[config.mk]
export PLATFORM = ihp-sg13g2
export DESIGN_NAME = fcs_mpc_param
export DESIGN_NICKNAME = d
export VERILOG_FILES = /design/src/rtl/fcs_mpc_pkg.sv /design/src/rtl/fcs_mpc_predict.sv /design/src/rtl/fcs_mpc_param.sv
export SDC_FILE = /design/constraint.sdc
export NUM_CORES = 1
export LEC_CHECK = 0
export BUFFER_PORTS_ARGS = -buffer_cell sg13g2_buf_2
export CELL_PAD_IN_SITES_DETAIL_PLACEMENT = 1
export CELL_PAD_IN_SITES_GLOBAL_PLACEMENT = 2
export CORE_MARGIN = 20
export CORE_UTILIZATION = 40
export CTS_CLUSTER_SIZE = 7
export DETAILED_ROUTE_END_ITERATION = 10
export PLACE_DENSITY = 0.86
export SYNTH_ARGS = -nofsm -noshare
export SYNTH_HDL_FRONTEND = slang
export SYNTH_SLANG_ARGS = --single-unit
[constraint.sdc]
create_clock -name wb_clk_i -period 6.4 [get_ports wb_clk_i]
set_input_delay 1.28 -clock wb_clk_i [delete_from_list [all_inputs] [get_ports wb_clk_i]]
set_output_delay 1.28 -clock wb_clk_i [all_outputs]
set_load 0.1 [all_outputs]
[src/rtl/fcs_mpc_pkg.sv]
// Shared FSM encoding, parameter defaults and the cost-width rule for the FCS-MPC controller.
// Holds no logic and has no flow control.
package fcs_mpc_pkg;

  typedef enum logic [1:0] {
    IDLE    = 2'd0,
    PREDICT = 2'd1,
    COST    = 2'd2,
    DECIDE  = 2'd3
  } state_t;

  localparam int W_DEF         = 8;
  localparam int FRAC_DEF      = 6;
  localparam int KA_DEF        = 16;
  localparam int KB_DEF        = 16;
  localparam int KC_DEF        = 16;
  localparam int KD_DEF        = 1;
  localparam int WI_DEF        = 1;
  localparam int WV_DEF        = 1;
  localparam int MIN_DWELL_DEF = 2;

  // A 4-bit weight times a W-bit error, plus a second such term, fits in W+5 bits.
  localparam int COST_EXTRA = 5;
  localparam int COST_W_DEF = W_DEF + COST_EXTRA;

  function automatic int cost_width(input int w);
    return w + COST_EXTRA;
  endfunction

endpackage

[src/rtl/fcs_mpc_predict.sv]
// One-step current/voltage prediction for a single switch state s, saturated to [0, 2^W-1].
// Purely combinational (0 cycles); no flow control.
module fcs_mpc_predict #(
  parameter int W    = fcs_mpc_pkg::W_DEF,
  parameter int FRAC = fcs_mpc_pkg::FRAC_DEF,
  parameter int KA   = fcs_mpc_pkg::KA_DEF,
  parameter int KB   = fcs_mpc_pkg::KB_DEF,
  parameter int KC   = fcs_mpc_pkg::KC_DEF,
  parameter int KD   = fcs_mpc_pkg::KD_DEF
) (
  input  logic         s,
  input  logic [W-1:0] il,
  input  logic [W-1:0] vg,
  input  logic [W-1:0] vc,
  output logic [W-1:0] p_i,
  output logic [W-1:0] p_v
);

  localparam int PW = 2*W + 2;
  localparam int SW = PW + 1;

  localparam logic [PW-1:0] KA_X = PW'(KA);
  localparam logic [PW-1:0] KB_X = PW'(KB);
  localparam logic [PW-1:0] KC_X = PW'(KC);
  localparam logic [PW-1:0] KD_X = PW'(KD);

  logic signed [PW-1:0] ka_vg, kb_vc, kc_il, kd_vc, di, dv;

  assign ka_vg = signed'(KA_X * PW'(vg));
  assign kb_vc = signed'(KB_X * PW'(vc));
  assign kc_il = signed'(KC_X * PW'(il));
  assign kd_vc = signed'(KD_X * PW'(vc));

  assign di = ka_vg - (s ? '0 : kb_vc);
  assign dv = (s ? '0 : kc_il) - kd_vc;

  // One extra bit above the product width keeps base + shifted delta from wrapping before the clamp.
  function automatic logic [W-1:0] sat_add(input logic [W-1:0] base, input logic signed [PW-1:0] d);
    logic signed [PW-1:0] sh;
    logic signed [SW-1:0] sum;
    sh  = d >>> FRAC;
    sum = signed'({1'b0, PW'(base)}) + signed'({sh[PW-1], sh});
    if (sum[SW-1])
      return '0;
    else if (|sum[SW-2:W])
      return '1;
    else
      return sum[W-1:0];
  endfunction

  assign p_i = sat_add(il, di);
  assign p_v = sat_add(vc, dv);

endmodule

[src/rtl/fcs_mpc_param.sv]
// FCS-MPC switch selector: u/u_valid/cost_min appear 4 cycles after the cycle a sample is presented.
// One sample in flight; samples arriving while busy are dropped and set the sticky overrun flag.
module fcs_mpc_param
  import fcs_mpc_pkg::*;
#(
  parameter int W         = W_DEF,
  parameter int FRAC      = FRAC_DEF,
  parameter int KA        = KA_DEF,
  parameter int KB        = KB_DEF,
  parameter int KC        = KC_DEF,
  parameter int KD        = KD_DEF,
  parameter int WI        = WI_DEF,
  parameter int WV        = WV_DEF,
  parameter int MIN_DWELL = MIN_DWELL_DEF
) (
  input  logic                     wb_clk_i,
  input  logic                     wb_rst_i,
  input  logic                     sample_valid,
  input  logic [W-1:0]             iL,
  input  logic [W-1:0]             vg,
  input  logic [W-1:0]             vc,
  input  logic [W-1:0]             iL_ref,
  input  logic [W-1:0]             vc_ref,
  output logic                     u,
  output logic                     u_valid,
  output logic [cost_width(W)-1:0] cost_min,
  output logic                     busy,
  output logic                     overrun
);

  localparam int CW = cost_width(W);
  localparam logic [CW-1:0] WI_X = CW'(WI);
  localparam logic [CW-1:0] WV_X = CW'(WV);
  localparam logic [3:0]    MD   = 4'(MIN_DWELL);

  state_t state, nstate;

  logic [W-1:0]  il_q, vg_q, vc_q, ilr_q, vcr_q;
  logic [W-1:0]  pi0, pi1, pv0, pv1;
  logic [W-1:0]  pi0_q, pi1_q, pv0_q, pv1_q;
  logic [CW-1:0] j0_q, j1_q;
  logic [3:0]    dwell_q, dwell_nxt;
  logic          u_nxt;
  logic [CW-1:0] cost_nxt;

  fcs_mpc_predict #(.W(W), .FRAC(FRAC), .KA(KA), .KB(KB), .KC(KC), .KD(KD)) u_pred0 (
    .s(1'b0), .il(il_q), .vg(vg_q), .vc(vc_q), .p_i(pi0), .p_v(pv0)
  );

  fcs_mpc_predict #(.W(W), .FRAC(FRAC), .KA(KA), .KB(KB), .KC(KC), .KD(KD)) u_pred1 (
    .s(1'b1), .il(il_q), .vg(vg_q), .vc(vc_q), .p_i(pi1), .p_v(pv1)
  );

  function automatic logic [CW-1:0] cost_of(input logic [W-1:0] ir, input logic [W-1:0] pi,
                                            input logic [W-1:0] vr, input logic [W-1:0] pv);
    logic [CW-1:0] ei, ev;
    ei = CW'((ir >= pi) ? ir - pi : pi - ir);
    ev = CW'((vr >= pv) ? vr - pv : pv - vr);
    return WI_X * ei + WV_X * ev;
  endfunction

  always_comb begin
    nstate = state;
    case (state)
      IDLE:    if (sample_valid) nstate = PREDICT;
      PREDICT: nstate = COST;
      COST:    nstate = DECIDE;
      DECIDE:  nstate = IDLE;
      default: nstate = IDLE;
    endcase
  end

  // Switch only once the dwell has expired and the costs strictly disagree; ties keep u.
  always_comb begin
    u_nxt     = u;
    dwell_nxt = dwell_q;
    if (dwell_q >= MD && j0_q != j1_q)
      u_nxt = (j1_q < j0_q);
    if (u_nxt != u)
      dwell_nxt = 4'd1;
    else if (dwell_q < MD)
      dwell_nxt = dwell_q + 4'd1;
    cost_nxt = u_nxt ? j1_q : j0_q;
  end

  assign busy = (state != IDLE);

  always_ff @(posedge wb_clk_i) begin
    if (wb_rst_i) begin
      state    <= IDLE;
      u        <= 1'b0;
      u_valid  <= 1'b0;
      cost_min <= '0;
      overrun  <= 1'b0;
      dwell_q  <= MD;
      il_q     <= '0;
      vg_q     <= '0;
      vc_q     <= '0;
      ilr_q    <= '0;
      vcr_q    <= '0;
      pi0_q    <= '0;
      pi1_q    <= '0;
      pv0_q    <= '0;
      pv1_q    <= '0;
      j0_q     <= '0;
      j1_q     <= '0;
    end else begin
      state   <= nstate;
      u_valid <= 1'b0;
      if (sample_valid && state != IDLE)
        overrun <= 1'b1;
      case (state)
        IDLE: begin
          if (sample_valid) begin
            il_q  <= iL;
            vg_q  <= vg;
            vc_q  <= vc;
            ilr_q <= iL_ref;
            vcr_q <= vc_ref;
          end
        end
        PREDICT: begin
          pi0_q <= pi0;
          pi1_q <= pi1;
          pv0_q <= pv0;
          pv1_q <= pv1;
        end
        COST: begin
          j0_q <= cost_of(ilr_q, pi0_q, vcr_q, pv0_q);
          j1_q <= cost_of(ilr_q, pi1_q, vcr_q, pv1_q);
        end
        DECIDE: begin
          u        <= u_nxt;
          dwell_q  <= dwell_nxt;
          cost_min <= cost_nxt;
          u_valid  <= 1'b1;
        end
        default: ;
      endcase
    end
  end

endmodule

==> results of run 1 <==
power by group through the flow:
stage	Clock [W]	Combinational [W]	Sequential [W]
5_1_grt	0.000639	0.00101	0.00103
2_1_floorplan	0	0.000773	0.00101
4_1_cts	0.000614	0.000909	0.00103
3_5_place_dp	0	0.000905	0.00103
3_3_place_gp	0	0.000885	0.00103
6_report	0.000599	0.000907	0.00102
worst max path at each step:
| stage | from | to | slack [ps] | cells after the start |
|---|---|---|---|---|
| after floorplan | vcr_q[3]$_SDFFE_PP0P_ | j1_q[8]$_SDFFE_PP0P_ | 3830 | 20 |
| after global placement | ilr_q[2]$_SDFFE_PP0P_ | j1_q[8]$_SDFFE_PP0P_ | 3400 | 15 |
| after detailed placement | ilr_q[2]$_SDFFE_PP0P_ | j1_q[8]$_SDFFE_PP0P_ | 3390 | 15 |
| after CTS | ilr_q[2]$_SDFFE_PP0P_ | j1_q[8]$_SDFFE_PP0P_ | 3400 | 15 |
| after global routing | ilr_q[3]$_SDFFE_PP0P_ | j1_q[8]$_SDFFE_PP0P_ | 3160 | 16 |
| final | ilr_q[3]$_SDFFE_PP0P_ | j1_q[8]$_SDFFE_PP0P_ | 3390 | 16 |
cell usage after synthesis (all sizes together) (14+ instances only):
cell / instances / area, um2
a21o: 21 / 267
a21oi: 158 / 1470
a221oi: 45 / 653
a22oi: 15 / 163
and2: 27 / 245
buf: 118 / 1550
dfrbpq: 108 / 5290
inv: 62 / 347
mux2: 30 / 548
nand2: 172 / 1260
nand2b: 43 / 401
nand3: 40 / 363
nand4: 14 / 152
nor2: 157 / 1150
nor2b: 51 / 477
nor3: 81 / 757
nor4: 23 / 261
o21ai: 107 / 971
xnor2: 81 / 1180
xor2: 36 / 523
layer usage:
layer,wire (um),global-route usage (%)
Metal4,1010,0.0666
Metal2,23600,22.3
Metal5,0,0
Metal3,17200,12.7
registers in the layout, summed over array words and instances, names as in the netlist, 2 cells and up:
register and cells:
pv1_q 8, j0_q 9, cost_min 9, state 2, ilr_q 8, pv0_q 8, il_q 8, vcr_q 8
j1_q 9, vc_q 8, pi1_q 8, dwell_q 4, vg_q 8, pi0_q 8
cell usage in the layout (no fill, tap or decap), drive strengths merged, types with 27 or more instances in the layout:
| cell type | n |
|---|---|
| a21oi | 158 |
| a221oi | 45 |
| and2 | 27 |
| buf | 153 |
| dfrbpq | 108 |
| inv | 66 |
| mux2 | 30 |
| nand2 | 172 |
| nand2b | 43 |
| nand3 | 40 |
| nor2 | 157 |
| nor2b | 51 |
| nor3 | 81 |
| o21ai | 107 |
| tiehi | 108 |
| xnor2 | 81 |
| xor2 | 36 |
through the flow:
| stage | instance area [um2] | std cells | util [%] | hold slack (ps) | setup slack (ps) |
|---|---|---|---|---|---|
| after floorplan | 19400 | 1547 | - | 254 | 3830 |
| after global placement | 18900 | 1565 | 41.6 | 266 | 3400 |
| after detailed placement | 18900 | 1565 | 41.6 | 268 | 3390 |
| after CTS | 19700 | 1586 | 43.3 | 276 | 3400 |
| after global routing | 19700 | 1586 | 43.3 | 288 | 3160 |
| final | 19700 | 1586 | 43.3 | 271 | 3390 |
logic make-up after synthesis:
family | Yosys count | share of synthesized area [%]
other | 2 | 0.0781
buffers and inverters | 180 | 10.2
and+or+nand+nor | 654 | 30.2
xor gates and xnor gates | 117 | 9.14
DFF | 108 | 28.5
muxes | 30 | 2.95
AOI/OAI and AO/OA | 346 | 19.0
worst register-to-register path, stage by stage, from the launching register on:
cell,delay [ps]
dfrbpq_1,250
buf_1,190
inv_1,110
nor4_1,160
or2_1,140
a221oi_1,60
nor3_1,350
buf_1,250
mux2_1,220
and2_1,110
a221oi_1,250
nor4_1,110
or4_1,260
a221oi_1,160
nor2_2,90
o21ai_1,90
and2_1,90
cell type report:
class / count / area, um2
fill: 3412 / 25800
multi-input combinational: 1147 / 11400
sequential: 108 / 5290
timing repair buffer: 136 / 1090
tie: 112 / 813
clock buffer: 17 / 749
inverter: 62 / 347
clock inverter: 4 / 21.8
==> impl_metrics.csv, run 1 <==
group,metric,value,unit
status,status,"finished, violations left",
floorplan,rows,56,
power_and_ir_drop,p_comb_share,35.8,%
power_and_ir_drop,cellLeakagePower,1530,nW
critical_path,arrival,3200,ps
critical_path,critical_path_required,6590,ps
sta,rsz0062_at_grt,"no",
synthesis,synth-seq-area-share,28.5,%
drt,postRouteAntennaNets,0,
critical_path,r2r-end,"j1_q[8]$_SDFFE_PP0P_",
floorplan,core-area,45500,um2
worst_hold_path,whs_path_depth,1,
sta,finClkSkew,8.13,ps
power_and_ir_drop,netSwitchingPower,0.000807,W
clock_tree,cts_max_level,4,
power_and_ir_drop,clockPowerShare,23.7,%
drt,via_per_inst,6.14,
floorplan,die_area,65300,um2
critical_path,cp_top_family,"simple AND/OR/NAND/NOR gates",
clock_tree,hold_buffers,0,
clock_tree,clkTransAtPathRegs,30,ps
critical_path,start_kind,"register",
synthesis,netlist_instances,1437,
critical_path,r2r_slack,3390,ps
clock_tree,cts_sinks,108,
power_and_ir_drop,intPower,0.00172,W
final_layout,layout.nets,1627,
power_and_ir_drop,p_sw_share,31.9,%
synthesis,ys_types,42,
status,violations,"max-fanout violations",
critical_path,crit_chain,"buf_1 > inv_1 > nor4_1 > or2_1 > a221oi_1 > nor3_1 > buf_1 > mux2_1 > and2_1 > a221oi_1 > nor4_1 > or4_1 > a221oi_1 > nor2_2 > o21ai_1 > and2_1",
critical_path,path_buf_inv,3,
power_and_ir_drop,worst_ir_drop_vdd,1.98,mV
grt,antenna_found_initial,0,
floorplan,start_util,40.8,%
sta,drv_fanout,1,
power_and_ir_drop,p_seq_share,40.5,%
drt,avgRoutedWirePerCell,26.4,um
floorplan,die_width,256,um
critical_path,reg2regPathDepth,16,
drt,drc,0,
sta,layout_min_cycle_time,3010,ps
critical_path,end_kind,"register",
drt,vias,9739,
drt,wl,41900,um
grt,overflow,0,
synthesis,synth_warnings,1,
drt,drtPass1Iterations,4,
critical_path,crit_path_max_fanout,8,
worst_hold_path,hold_path.class,"reg2reg",
clock_tree,insertion_delay,300,ps
sta,fin_tns_setup,0,ps
flow_run,maxCapViolCount,0,
synthesis,syn_area,18600,um2
final_layout,synthToLayoutAreaGrowth,5.97,%
clock_tree,cts_tree,"built",
critical_path,critPathMaxStageDelay,350,ps
sta,period_share,47.1,%
clock_tree,cts_setup_buffers,0,
critical_path,path_common_cell,"a221oi_1",
clock_tree,cts-root-buf,"buf_8",
final_layout,antennaDiodeCount,0,
sta,max-slew-margin-rel,79.7,%
clock_tree,post_cts_resized,0,
synthesis,synth_top_flop_cell,"dfrbpq_1",
floorplan,taps,0,
critical_path,worstSetupPathType,"reg2reg",
critical_path,cp_slowest_cell,"nor3_1",
clock_tree,cts_buffers,17,
floorplan,dieHeight,256,um
grt,grt_max_degree,17,
placement,io_buffers,55,
synthesis,synth.avg_cell_area,12.9,um2
grt,grt_use_total,8.49,%
power_and_ir_drop,total_power,0.00253,W
grt,grt_pass1_vias,10100,
sta,worstMarginPinSlew,509,ps
worst_hold_path,min_from,"dwell_q[2]$_SDFFE_PP0P_",
drt,drt-initial-drc-count,539,
sta,slew_viol_final,0,
worst_hold_path,whs_endpoint,"dwell_q[2]$_SDFFE_PP0P_",
grt,grt_pass1_wl,66000,um
floorplan,ios,60,
power_and_ir_drop,p_per_area,129,nW/um2
critical_path,reg2reg_from,"ilr_q[3]$_SDFFE_PP0P_",
sta,hold_violations,0,
sta,max_freq,332,MHz
sta,setup_viol,0,
placement,dp_hpwl,34500,um
placement,gp_congestion,0.493,
clock_tree,cts.path.max_buffers,2,
final_layout,drive_above_1_share,6.37,%
synthesis,synth_seq_cells,108,
No activity file was read; power rests on OpenSTA's default activity.
==> run 2: changes to the inputs <==
Settings changed: CORE_UTILIZATION 40 to 36, PLACE_DENSITY 0.86 to 0.82.
Clock period 6.4 ns to 2.7 ns, I/O delays scaled along.
==> impl_metrics.csv, run 2 (synthesis results as in run 1) <==
group,metric,value,unit
status,status,"finished, violations left",
status,violations,"max-fanout violations",
drt,avgRoutedWirePerCell,26.2,um
critical_path,critical_path_depth,15,
critical_path,start_kind,"register",
sta,finClkSkew,5.15,ps
grt,grt_pass1_vias,10400,
critical_path,cp_slowest_cell,"dfrbpq_1",
critical_path,worstSetupPathType,"reg2reg",
clock_tree,cts_tree,"built",
critical_path,critPathMaxStageDelay,240,ps
drt,drtPass1Iterations,4,
floorplan,start_util,36.7,%
floorplan,core-area,50600,um2
floorplan,rows,59,
floorplan,dieHeight,267,um
clock_tree,cts_max_level,4,
placement,io_buffers,55,
sta,whs,277,ps
final_layout,layout.nets,1722,
final_layout,largestRegisters,"cost_min x9, j0_q x9, j1_q x9",
drt,postRouteAntennaNets,0,
clock_tree,cts_buffers,17,
placement,gp_congestion,0.501,
final_layout,layout_common_cells,"nand2_1, nor2_1, buf_1, a21oi_1, tiehi",
sta,rsz0062_at_grt,"yes",
power_and_ir_drop,p_per_area,300,nW/um2
floorplan,taps,0,
power_and_ir_drop,cellLeakagePower,1790,nW
power_and_ir_drop,p_comb_share,38.0,%
critical_path,path_buf_inv,1,
critical_path,cp_top_family,"simple AND/OR/NAND/NOR gates",
final_layout,nFillCells,3836,
sta,hold_violations,0,
floorplan,die_width,267,um
final_layout,fin_cells,1681,
clock_tree,cts-root-buf,"buf_8",
flow_run,maxCapViolCount,0,
clock_tree,cts.path.max_buffers,2,
power_and_ir_drop,worst_ir_drop_vdd,8.16,mV
sta,max-slew-margin-rel,86.8,%
sta,worstMarginPinSlew,331,ps
final_layout,synthToLayoutAreaGrowth,10.7,%
clock_tree,cts_sinks,108,
critical_path,crit_chain,"buf_2 > nor2b_2 > a21oi_1 > o21ai_1 > nor3_1 > mux2_1 > or3_1 > a221oi_1 > a221oi_1 > nor4_1 > or4_1 > or2_1 > nand3_1 > mux2_1 > a21oi_2",
sta,slew_viol_final,0,
clock_tree,insertion_delay,300,ps
floorplan,ios,60,
sta,max_freq,387,MHz
final_layout,antennaDiodeCount,0,
power_and_ir_drop,intPower,0.00421,W
sta,setup_viol,0,
drt,via_per_inst,6.03,
drt,drc,0,
placement,place_inst,1620,
critical_path,reg2regPathDepth,15,
grt,grt_max_degree,17,
power_and_ir_drop,clockPowerShare,22.9,%
power_and_ir_drop,p_seq_share,39.1,%
drt,wl,44100,um
placement,dp_hpwl,35900,um
power_and_ir_drop,netSwitchingPower,0.00196,W
sta,period_share,95.7,%
critical_path,critical_path_required,2880,ps
drt,drt-initial-drc-count,431,
final_layout,drive_above_1_share,9.16,%
final_layout,utilization,40.6,%
grt,overflow,0,
grt,grt_use_total,8.03,%
sta,drv_fanout,1,
critical_path,arrival,2770,ps
critical_path,crit_path_max_fanout,5,
critical_path,reg2reg_from,"pv1_q[4]$_SDFFE_PP0P_",
critical_path,worstSetupEndpoint,"j1_q[6]$_SDFFE_PP0P_",
critical_path,critPathLaunch,"pv1_q[4]$_SDFFE_PP0P_",
critical_path,end_kind,"register",
sta,layout_min_cycle_time,2590,ps
grt,grt_pass1_wl,68600,um
critical_path,r2r_slack,110,ps
grt,antenna_found_initial,0,
clock_tree,clkTransAtPathRegs,30,ps
final_layout,final_common_cell,"nand2_1",
drt,vias,10100,
worst_hold_path,hold_path.class,"reg2reg",
critical_path,r2r-end,"j1_q[6]$_SDFFE_PP0P_",
floorplan,die_area,71400,um2
power_and_ir_drop,p_sw_share,31.8,%
-- run 2: cell type report --
cell class / count / area, um2 / area share (%)
Multi-Input combinational cell: 1147 / 11500 / 56.0
Sequential cell: 108 / 5300 / 25.7
Timing Repair Buffer: 231 / 1840 / 8.93
Tie cell: 112 / 813 / 3.95
Clock buffer: 17 / 749 / 3.64
Inverter: 62 / 347 / 1.68
Clock inverter: 4 / 21.8 / 0.106
-- run 2: worst reg2reg max path, delay by kind of cell, from the launching register on --
| family | cells | stage delay [ps] |
|---|---|---|
| multiplexers | 2 | 360 |
| AND/OR/NAND/NOR | 7 | 1000 |
| AO/OA/AOI/OAI | 5 | 730 |
| buffers and inverters | 1 | 140 |
| flip-flops | 1 | 240 |
-- run 2: per-stage QoR --
| step | power (W) | instance area [um2] | TNS, ps | worst slack [ps] |
|---|---|---|---|---|
| detailed placement | 0.00466 | 19300 | 0 | 31.5 |
| CTS | 0.00610 | 20100 | 0 | 20.9 |
| floorplan | 0.00423 | 19400 | 0 | 133 |
| global route | 0.00655 | 20600 | -212 | -43.3 |
| finish | 0.00618 | 20600 | 0 | 115 |
| global placement | 0.00461 | 19300 | 0 | 87.1 |
-- run 2: how the worst min path moves through the flow --
stage / startpoint / to / slack (ps) / cells after the start
floorplan: dwell_q[2]$_SDFFE_PP0P_ / dwell_q[2]$_SDFFE_PP0P_ / 250 / 1
global placement: dwell_q[3]$_SDFFE_PP0P_ / dwell_q[3]$_SDFFE_PP0P_ / 270 / 1
detailed placement: dwell_q[3]$_SDFFE_PP0P_ / dwell_q[3]$_SDFFE_PP0P_ / 270 / 1
CTS: dwell_q[3]$_SDFFE_PP0P_ / dwell_q[3]$_SDFFE_PP0P_ / 280 / 1
global route: dwell_q[3]$_SDFFE_PP0P_ / dwell_q[3]$_SDFFE_PP0P_ / 280 / 1
finish: dwell_q[3]$_SDFFE_PP0P_ / dwell_q[3]$_SDFFE_PP0P_ / 280 / 1
-- run 2: metal layers --
layer	GRT usage [%]	wire length [um]	vias to the layer above
Metal4	0.0781	1670	0
Metal3	12.1	18200	158
Metal5	0	0	-
Metal1	-	-	5365
Metal2	20.8	24100	4606
-- run 2: what timing repair did --
item | 4_1_cts | 5_1_grt
gates resized for setup | 0 | 44
endpoints found under the setup margin | 0 | 23
setup buffers | 0 | 40
hold buffers | 0 | 0
-- run 2: power by group through the flow --
stage	sequential, W	clock [W]	combinational [W]
floorplan	0.00240	0	0.00183
global placement	0.00243	0	0.00218
detailed placement	0.00244	0	0.00222
CTS	0.00241	0.00145	0.00223
global route	0.00243	0.00151	0.00261
finish	0.00241	0.00141	0.00235
